--- config.mk ---
export PLATFORM = asap7
export DESIGN_NAME = vertical_counter_generator
export DESIGN_NICKNAME = d
export VERILOG_FILES = /design/src/rtl/vertical_counter_generator.sv
export SDC_FILE = /design/constraint.sdc
export NUM_CORES = 1
export LEC_CHECK = 0
export ABC_AREA = 0
export BUFFER_PORTS_ARGS = -buffer_cell BUFx3_ASAP7_75t_R
export CAP_MARGIN = 20
export CORE_MARGIN = 2.5
export CORE_UTILIZATION = 60
export CORNER = BC
export DETAILED_ROUTE_END_ITERATION = 12
export PLACE_DENSITY = 0.84
export SETUP_SLACK_MARGIN = 50.0
export SLEW_MARGIN = 15
export SYNTH_ARGS = -nofsm -noshare
export SYNTH_HDL_FRONTEND = slang
export SYNTH_SLANG_ARGS = --single-unit
--- constraint.sdc ---
# times in ps, capacitances in fF
create_clock -name clk -period 360 [get_ports clk]
set_input_delay 72 -clock clk [delete_from_list [all_inputs] [get_ports clk]]
set_output_delay 72 -clock clk [all_outputs]
set_load 10 [all_outputs]
--- src/rtl/vertical_counter_generator.sv ---
// vertical_counter_generator: VGA line counter with VSYNC, active flag, /SCALE row index and frame pulse.
// Optional macro VER_FRAME_CNT_EN adds an 8-bit frame counter output frame_cnt.
module vertical_counter_generator #(
   parameter int V_TOTAL     = 521,
   parameter int V_SYNC      = 2,
   parameter int V_ACT_START = 31,
   parameter int V_ACT       = 480,
   parameter int SCALE       = 5
) (
   input  logic       clk,
   input  logic       reset,
   input  logic       new_line,
   output logic [9:0] ver_cnt,
   output logic [6:0] scl_ver_cnt,
   output logic       VSYNC,
   output logic       v_active,
   output logic       new_frame
`ifdef VER_FRAME_CNT_EN
   ,
   output logic [7:0] frame_cnt
`endif
);
   localparam logic [9:0] LAST      = 10'(V_TOTAL - 1);
   localparam logic [9:0] SYNC_END  = 10'(V_SYNC);
   localparam logic [9:0] ACT_FIRST = 10'(V_ACT_START);
   localparam logic [9:0] ACT_LAST  = 10'(V_ACT_START + V_ACT - 1);
   localparam logic [2:0] SUB_LAST  = 3'(SCALE - 1);

   logic [9:0] ver_cnt_q, ver_cnt_d, line_nxt;
   logic [6:0] scl_q, scl_d;
   logic [2:0] int_cnt_q, int_cnt_d;
   logic       vsync_q, vsync_d, v_active_q, v_active_d, new_frame_q, new_frame_d;
   logic       wrap, hold, restart, roll;
`ifdef VER_FRAME_CNT_EN
   logic [7:0] frame_cnt_q, frame_cnt_d;
`endif

   always_comb begin
      wrap        = ver_cnt_q == LAST;
      line_nxt    = wrap ? '0 : ver_cnt_q + 10'd1;
      ver_cnt_d   = new_line ? line_nxt : ver_cnt_q;
      new_frame_d = new_line && wrap;
      vsync_d     = ver_cnt_q >= SYNC_END;
      v_active_d  = (ver_cnt_d >= ACT_FIRST) && (ver_cnt_d <= ACT_LAST);
      // row index freezes at its last value through the trailing blanking lines
      hold        = !new_line || (line_nxt > ACT_LAST);
      restart     = line_nxt <= ACT_FIRST;
      roll        = int_cnt_q == SUB_LAST;
      int_cnt_d   = hold ? int_cnt_q : (restart || roll) ? '0 : int_cnt_q + 3'd1;
      scl_d       = hold ? scl_q : restart ? '0 : roll ? scl_q + 7'd1 : scl_q;
`ifdef VER_FRAME_CNT_EN
      frame_cnt_d = frame_cnt_q + 8'(new_frame_d);
`endif
   end

   always_ff @(posedge clk or posedge reset) begin
      if (reset) begin
         ver_cnt_q   <= '0;
         scl_q       <= '0;
         int_cnt_q   <= '0;
         vsync_q     <= 1'b0;
         v_active_q  <= 1'b0;
         new_frame_q <= 1'b0;
`ifdef VER_FRAME_CNT_EN
         frame_cnt_q <= '0;
`endif
      end else begin
         ver_cnt_q   <= ver_cnt_d;
         scl_q       <= scl_d;
         int_cnt_q   <= int_cnt_d;
         vsync_q     <= vsync_d;
         v_active_q  <= v_active_d;
         new_frame_q <= new_frame_d;
`ifdef VER_FRAME_CNT_EN
         frame_cnt_q <= frame_cnt_d;
`endif
      end
   end

   assign ver_cnt     = ver_cnt_q;
   assign scl_ver_cnt = scl_q;
   assign VSYNC       = vsync_q;
   assign v_active    = v_active_q;
   assign new_frame   = new_frame_q;
`ifdef VER_FRAME_CNT_EN
   assign frame_cnt   = frame_cnt_q;
`endif
endmodule

==> impl_metrics.tcl, run 1 <==
set metrics [dict create \
    cts_num_sinks 23 \
    cts-root-buf "BUFx2" \
    cp-end-kind "flip-flop" \
    hp-class "flip-flop to flip-flop" \
    grtUsagem2_pct 7.10 \
    grt_pass1_vias 1320 \
    drive_gt1_share_pct 33.2 \
    worstSetupPathType "flip-flop to flip-flop" \
    via_per_inst 6.23 \
    final_common_cell "INVx1" \
    syn_avg_cell_area_um2 0.142 \
    tightest_slew_ps 139 \
    worst_hold_slack_ps 46.9 \
    firstDrtPassIters 4 \
    grt_pass1_wl_um 604 \
    hold_viol 0 \
    clkPwrFrac_pct 9.8 \
    nets 194 \
    design_area_um2 24.6 \
    yosysWarnings 1 \
    synth_top_area_share_pct 42.1 \
    critPathRequiredTime_ps 383 \
    antennaDiodeCount 0 \
    route.vias.total 1446 \
    synth_largest_area_cell "DFFASRHQNx1" \
    rows 21 \
    r2r_cells 5 \
    grt.total_usage_pct 3.80 \
    setup_viol 0 \
    synth_cells 146 \
    cts.clk_slew.worst_paths_ps 27 \
    status "finished, final reports clean" \
    skew_ps 2.90 \
    dieArea_um2 118 \
    arrival_ps 262 \
    synthTopCellsByArea "DFFASRHQNx1 42%, NOR2x1 5.9%, INVx1 5.7%" \
    route.detailed.drc 0 \
    p_leak_uw 0.0124 \
    wl_per_cell_um 1.62 \
    netSwitchingPower_uw 218 \
    maxSlewViolCount 0 \
    use_m3_pct 8.20 \
    finalCriticalPeriod_ps 239 \
    cts_tree "done" \
    vdd_drop_max_uv 7230 \
    timing.fmax_mhz 4180 \
    cts_buffers 3 \
    mostFrequentLayoutCells "27 x INVx1, 23 x DFFASRHQNx1, 23 x TIEHIx1" \
    synth-seq-cells 23 \
    clockBufferDepth 2 \
    port_buffers 22 \
    fin_crit_sh_pct 66.5 \
    drt_iter0_drc 45 \
    wl_um 376 \
    p_int_uw 219 \
    ys_seq_area_share_pct 42.1 \
    hpwl_um 297 \
    grt_overflow 0 \
    p_comb_share_pct 53.2 \
    maxCapViolations 0 \
    synthToLayoutAreaGrowth_pct 19.1 \
    m4_usage_pct 1.89 \
    final.setup.tns_ps 0 \
    hold_buffers 0 \
    worst_slew_margin_rel_pct 56.6 \
    core_area_um2 33.1 \
    grt_max_degree 24 \
    die_w_um 10.9 \
    crit_fanout 12 \
    cts_resized 0 \
    power.switching_fraction_pct 49.9 \
    netlist_area_um2 20.7 \
    io_pins 23 \
    power.density_mw_per_mm2 17700 \
    cts_setup_buffers 0 \
    htree_levels 1 \
    yosysUniqueCellTypes 30 \
    ant_nets 0 \
    critPathLaunchType "flip-flop" \
    seqPwrFrac_pct 36.9 \
    place_area_um2 24.3 \
    dieHeight_um 10.9 \
    busiest_layer "M3" \
    start_util_pct 62.6 \
    rsz0062_at_grt "false" \
    routabilityCongestion 0.496 \
    hold_depth 1 \
    clk_latency_ps 35 \
]
[cells in the mapped netlist]
| cell | number |
|---|---|
| AND4x1 | 4 |
| OAI21x1 | 6 |
| TIEHIx1 | 1 |
| XNOR2x2 | 6 |
| AO21x2 | 1 |
| OR5x1 | 1 |
| AOI221x1 | 1 |
| OR4x1 | 4 |
| BUFx6f | 2 |
| NOR2x1 | 14 |
| OR2x2 | 3 |
| INVx1 | 27 |
| AO21x1 | 2 |
| OR3x1 | 3 |
| AO221x2 | 5 |
| OR4x2 | 1 |
| OA21x2 | 4 |
| NOR3x1 | 3 |
| AND3x1 | 8 |
| AND5x2 | 1 |
| AND2x2 | 8 |
| AO221x1 | 2 |
| AND4x2 | 5 |
| NAND2x1 | 5 |
| OA31x2 | 2 |
| BUFx2 | 1 |
| AND5x1 | 1 |
| DFFASRHQNx1 | 23 |
| OR3x2 | 1 |
| BUFx3 | 1 |
[metrics by stage]
stage	total power [uW]	setup slack, ps	cells	util, %
2_1_floorplan	357	128	168	-
3_3_place_gp	394	129	228	73.6
3_5_place_dp	397	127	228	73.6
4_1_cts	440	122	232	74.5
5_1_grt	452	116	232	74.5
6_report	437	121	232	74.5
[path summary, 6_finish.rpt]
kind | start | to | slack, ps
max | ver_cnt[7]$_DFF_PP0_ | scl_ver_cnt[2]$_DFFE_PP0P_ | 121
min | ver_cnt[3]$_DFF_PP0_ | ver_cnt[3]$_DFF_PP0_ | 47
max reg2reg | ver_cnt[7]$_DFF_PP0_ | scl_ver_cnt[2]$_DFFE_PP0P_ | 121
min reg2reg | ver_cnt[3]$_DFF_PP0_ | ver_cnt[3]$_DFF_PP0_ | 47
max in group asynchronous | reset | scl_ver_cnt[5]$_DFFE_PP0P_ | 272
min in group asynchronous | reset | ver_cnt[6]$_DFF_PP0_ | 67
[registers in the layout, summed over array words and instances (netlist names)]
register / count
ver_cnt: 10
scl_ver_cnt: 7
int_cnt_q: 3
VSYNC: 1
new_frame: 1
v_active: 1
[power groups by stage]
stage               Sequential [uW]  Combinational (uW)  Clock [uW]
floorplan                       151                 207           0
detailed placement              163                 234           0
global placement                162                 232           0
CTS                             161                 235        44.2
global route                    164                 241        47.4
finish                          161                 233        43.0
[kinds of logic (layout without fill, tap and decap cells)]
family | count (synthesis) | after routing | synth area share, %
AOI/OAI and AO/OA | 23 | 23 | 15.1
xor gates and xnor gates | 6 | 6 | 4.65
buffers and inverters | 31 | 53 | 7.89
DFF | 23 | 23 | 42.1
other | 1 | 23 | 0.211
and+or+nand+nor | 62 | 62 | 30.0
[layer usage]
layer  wire (um)  up-vias
M1             -      563
M2           124      779
M3           200       87
M4            38       17
M5            12        0
M6             0        0
M7             0        -
[critical path: stages (launching register included)]
cell	delay (ps)
DFFASRHQNx1	65
AND4x2	35
AND5x2	37
OA31x2	41
AND4x2	30
AO221x2	16
[area by class of cell]
class | instances | area (um^2)
sequential | 23 | 8.72
multi-input combinational | 91 | 10.3
inverter | 27 | 1.18
clock buffer | 4 | 0.292
tap | 42 | 1.22
fill | 165 | 8.43
tie | 23 | 1.01
timing repair buffer | 22 | 1.92
Power figures use the tool's default switching activity.
==> run 2: changes to the inputs <==
Settings changed: CORE_UTILIZATION 60 to 57, PLACE_DENSITY 0.84 to 0.81.
Clock period 360 ps to 250 ps, I/O delays scaled along.
==> impl_metrics.tcl, run 2 (synthesis results as in run 1) <==
set metrics [dict create \
    n_fill_cell 144 \
    wl_m3_um 249 \
    nets 214 \
    timing.fmax_mhz 4830 \
    firstDrtPassIters 4 \
    hold_buffers 0 \
    final.setup.tns_ps 0 \
    grt_max_degree 24 \
    rsz0062_at_grt "true" \
    p_leak_uw 0.0149 \
    cts-root-buf "BUFx2" \
    reg2reg_slack_ps 43 \
    cts.clk_slew.worst_paths_ps 28 \
    crit_fanout 5 \
    synthToLayoutAreaGrowth_pct 31.7 \
    route.vias.total 1572 \
    r2r_cells 6 \
    critPathRequiredTime_ps 274 \
    via_per_inst 6.24 \
    wl_um 447 \
    clockBufferDepth 2 \
    drive_gt1_share_pct 44.3 \
    worstReg2RegStart "ver_cnt[2]$_DFF_PP0_" \
    die_w_um 11.0 \
    route.detailed.drc 0 \
    dieHeight_um 11.0 \
    rows 21 \
    worstSetupPathType "flip-flop to flip-flop" \
    crit_path_end "scl_ver_cnt[3]$_DFFE_PP0P_" \
    cts_tree "done" \
    antennaDiodeCount 0 \
    io_pins 23 \
    hold_viol 0 \
    wl_m4_um 42 \
    start_util_pct 61.4 \
    wirelength_m2_um 144 \
    grt_overflow 0 \
    largest_register_ffs 10 \
    skew_ps 3.30 \
    clk_latency_ps 36 \
    critPathLaunchType "flip-flop" \
    maxSlewViolCount 0 \
    ant_nets 0 \
    final_common_cell "BUFx3" \
    cts_num_sinks 23 \
    worst_slew_margin_rel_pct 55.8 \
    power.density_mw_per_mm2 26000 \
    drt_iter0_drc 42 \
    cts_buffers 3 \
    core_area_um2 33.7 \
    htree_levels 1 \
    vdd_drop_max_uv 7070 \
    status "finished, final reports clean" \
    setup_viol 0 \
    hp-class "input pin to flip-flop" \
    mostFrequentLayoutCells "40 x BUFx3, 24 x INVx1, 23 x DFFASRHQNx1, 23 x TIEHIx1, 14 x NOR2x1" \
    seq_area_um2 8.72 \
    dieArea_um2 122 \
    port_buffers 22 \
    arrival_ps 231 \
    multiInputGateArea_um2 11.1 \
    maxCapViolations 0 \
    grt.total_usage_pct 4.11 \
    grt_pass1_vias 1467 \
    r2r_end "scl_ver_cnt[3]$_DFFE_PP0P_" \
    fin_crit_sh_pct 82.8 \
    routabilityCongestion 0.483 \
    finalCriticalPeriod_ps 207 \
    hpwl_um 311 \
    wl_per_cell_um 1.77 \
    cp-end-kind "flip-flop" \
    grt_pass1_wl_um 672 \
    worstSetupStartpoint "ver_cnt[2]$_DFF_PP0_" \
    tightest_slew_ps 142 \
    worst_hold_slack_ps 31.1 \
]
## run 2: cell types whose count changed in the layout (fill, tap and decap cells not counted), moves of 2 or more
cell,before,now
BUFx3,22,40
INVx1,27,24
INVx2,0,2
NAND2x1,5,2
NAND2x2,0,3
## run 2: routing by layer
layer,global-route usage [%],share of wire [%],up-vias
M1,-,-,605
M2,7.48,32,855
M3,9.63,56,95
M4,1.63,9.4,17
M5,0.967,2.5,0
M6,0,0,0
M7,0,0,-
## run 2: worst min path at each step
stage,startpoint,endpoint,cells past startpoint
global placement,ver_cnt[3]$_DFF_PP0_,ver_cnt[3]$_DFF_PP0_,1
global route,new_line,new_frame$_DFF_PP0_,2
finish,new_line,new_frame$_DFF_PP0_,2
CTS,new_line,new_frame$_DFF_PP0_,2
detailed placement,ver_cnt[3]$_DFF_PP0_,ver_cnt[3]$_DFF_PP0_,1
floorplan,ver_cnt[3]$_DFF_PP0_,ver_cnt[3]$_DFF_PP0_,1
## run 2: metrics by stage
step	total power, uW	setup slack [ps]	std cells	utilization, %	instance area, um^2
2_1_floorplan	517	32.5	168	-	21.7
3_3_place_gp	582	30.2	231	73.2	24.7
3_5_place_dp	586	28.4	231	73.2	24.7
4_1_cts	686	41.6	244	77.0	25.9
5_1_grt	730	38.5	252	80.9	27.3
6_report	709	43.1	252	80.9	27.3
## run 2: report_power, final
part,internal (uW),switching (uW),total (uW),leakage [uW]
sequential,169,39.4,208,0.00261
combinational,177,259,436,0.0121
clock,21.5,42.3,63.8,0.000174
## run 2: cell type report
type / instances / area share [%]
tie cells: 23 / 3.69
flip-flops and latches: 23 / 32.0
well taps: 42 / 4.49
clock buffers: 4 / 1.07
multi-input cells: 92 / 40.8
inverters: 27 / 4.55
repair buffers: 41 / 13.4
## run 2: critical path, cell delays in order (launching register included)
cell and delay [ps]:
DFFASRHQNx1 55, OR5x1 38, BUFx6f 18, NOR3x2 11, OA31x2 29, AND4x1 25, AO221x2 17
## run 2: what timing repair did
item / 4_1_cts / 5_1_grt
setup endpoints to repair: 12 / 11
pin swaps: 7 / 21
gates cloned: 0 / 1
setup buffers: 9 / 7
gates resized for setup: 4 / 4
hold endpoints to repair: 0 / 0
==> run 3: changes to the inputs <==
Clock period 250 ps to 220 ps, I/O delays scaled along.
==> impl_metrics.tcl, run 3 (synthesis results as in run 1) <==
set metrics [dict create \
    status "finished, final reports clean" \
    dieArea_um2 122 \
    htree_levels 1 \
    die_w_um 11.0 \
    drt_iter0_drc 43 \
    cpMaxStageDelayCell "DFFASRHQNx1" \
    wirelength_m2_um 179 \
    drive_gt1_share_pct 54.6 \
    hold_viol 0 \
    synthToLayoutAreaGrowth_pct 51.2 \
    core_area_um2 33.7 \
    skew_ps 3.20 \
    cts_buffers 3 \
    rsz0062_at_grt "true" \
    port_buffers 22 \
    nets 244 \
    top_layer "M5" \
    grt.total_usage_pct 5.25 \
    antennaDiodeCount 0 \
    crit_chain "OR5x1, OA21x2, OR3x1, NAND2x2, AO221x2" \
    critPathRequiredTime_ps 245 \
    final.setup.tns_ps 0 \
    final_common_cell "BUFx3" \
    mostFrequentLayoutCells "50 x BUFx3, 23 x DFFASRHQNx1, 23 x TIEHIx1" \
    start_util_pct 61.4 \
    maxSlewViolCount 0 \
    clk_latency_ps 37 \
    wl_m4_um 96 \
    max_stage_delay_ps 55 \
    vdd_drop_max_uv 9960 \
    cp-end-kind "flip-flop" \
    timing.fmax_mhz 4710 \
    route.detailed.drc 0 \
    arrival_ps 238 \
    clockBufferDepth 2 \
    grt_pass1_vias 1669 \
    hpwl_um 326 \
    fin_crit_sh_pct 96.6 \
    cts_tree "done" \
    io_pins 23 \
    design_area_um2 31.3 \
    hp-class "input pin to flip-flop" \
    maxCapViolations 0 \
    power.density_mw_per_mm2 32700 \
    cts-root-buf "BUFx2" \
    setup_viol 0 \
    finalCriticalPeriod_ps 212 \
    cts.clk_slew.worst_paths_ps 30 \
    place_area_um2 25.4 \
    worst_slew_margin_rel_pct 54.7 \
    route.vias.total 1969 \
    wl_per_cell_um 2.32 \
    via_per_inst 6.98 \
    crit_fanout 7 \
    firstDrtPassIters 4 \
    grt_overflow 0 \
    tightest_slew_ps 145 \
    dieHeight_um 11.0 \
    worstSetupPathType "flip-flop to flip-flop" \
    p_leak_uw 0.0198 \
    ant_nets 0 \
    cts_num_sinks 23 \
    grt_pass1_wl_um 833 \
    worst_hold_slack_ps 26.1 \
    grt_max_degree 24 \
    critPathLaunchType "flip-flop" \
    routabilityCongestion 0.503 \
    rows 21 \
    largest_register_ffs 10 \
    wl_m3_um 357 \
    wl_um 653 \
    hold_buffers 0 \
]
run 3: report_power, final:
part           total [uW]  switching [uW]  internal, uW
sequential            240            48.0           192
clock                76.0            51.5          24.5
combinational         707             358           349
run 3: what timing repair did:
item	in CTS	in global routing
gates resized for setup	50	11
pin swaps	14	7
setup buffers	27	13
gates cloned	1	0
endpoints found under the setup margin	30	34
run 3: routing by layer:
metal | vias up | GRT usage (%)
M1 | 666 | -
M2 | 1054 | 9.42
M3 | 217 | 12.4
M4 | 32 | 2.12
M5 | 0 | 1.27
M6 | 0 | 0
M7 | - | 0
run 3: worst max-delay path, delay by kind of cell, from the launching register on:
kind	cells	cell delay [ps]
compound gates	2	52
flops	1	55
simple gates	3	92
run 3: metrics by stage:
step | utilization [%] | total power (uW) | setup WS (ps) | std cells
2_1_floorplan | - | 590 | 2.52 | 168
3_3_place_gp | 75.3 | 689 | 10.4 | 237
3_5_place_dp | 75.3 | 696 | 8.37 | 237
4_1_cts | 88.3 | 945 | 16.5 | 269
5_1_grt | 92.9 | 1040 | 5.63 | 282
6_report | 92.9 | 1020 | 7.56 | 282
run 3: area by class of cell:
cell class,instances,area [um^2]
clock buffers,4,0.292
fillers,85,2.39
inverters,27,1.49
multi-input cells,92,11.0
flip-flops and latches,23,8.72
well taps,42,1.22
tie cells,23,1.01
repair buffers,71,7.55
run 3: final timing paths:
path                                          start                          to  slack, ps  cells after the start
min in group asynchronous                     reset        ver_cnt[8]$_DFF_PP0_         35                      2
max                            ver_cnt[1]$_DFF_PP0_  scl_ver_cnt[2]$_DFFE_PP0P_          8                      5
max reg2reg                    ver_cnt[1]$_DFF_PP0_  scl_ver_cnt[2]$_DFFE_PP0P_          8                      5
min reg2reg                int_cnt_q[2]$_DFFE_PP0N_    int_cnt_q[2]$_DFFE_PP0N_         61                      2
min                                        new_line         new_frame$_DFF_PP0_         26                      2
max in group asynchronous                     reset        ver_cnt[0]$_DFF_PP0_        158                      2
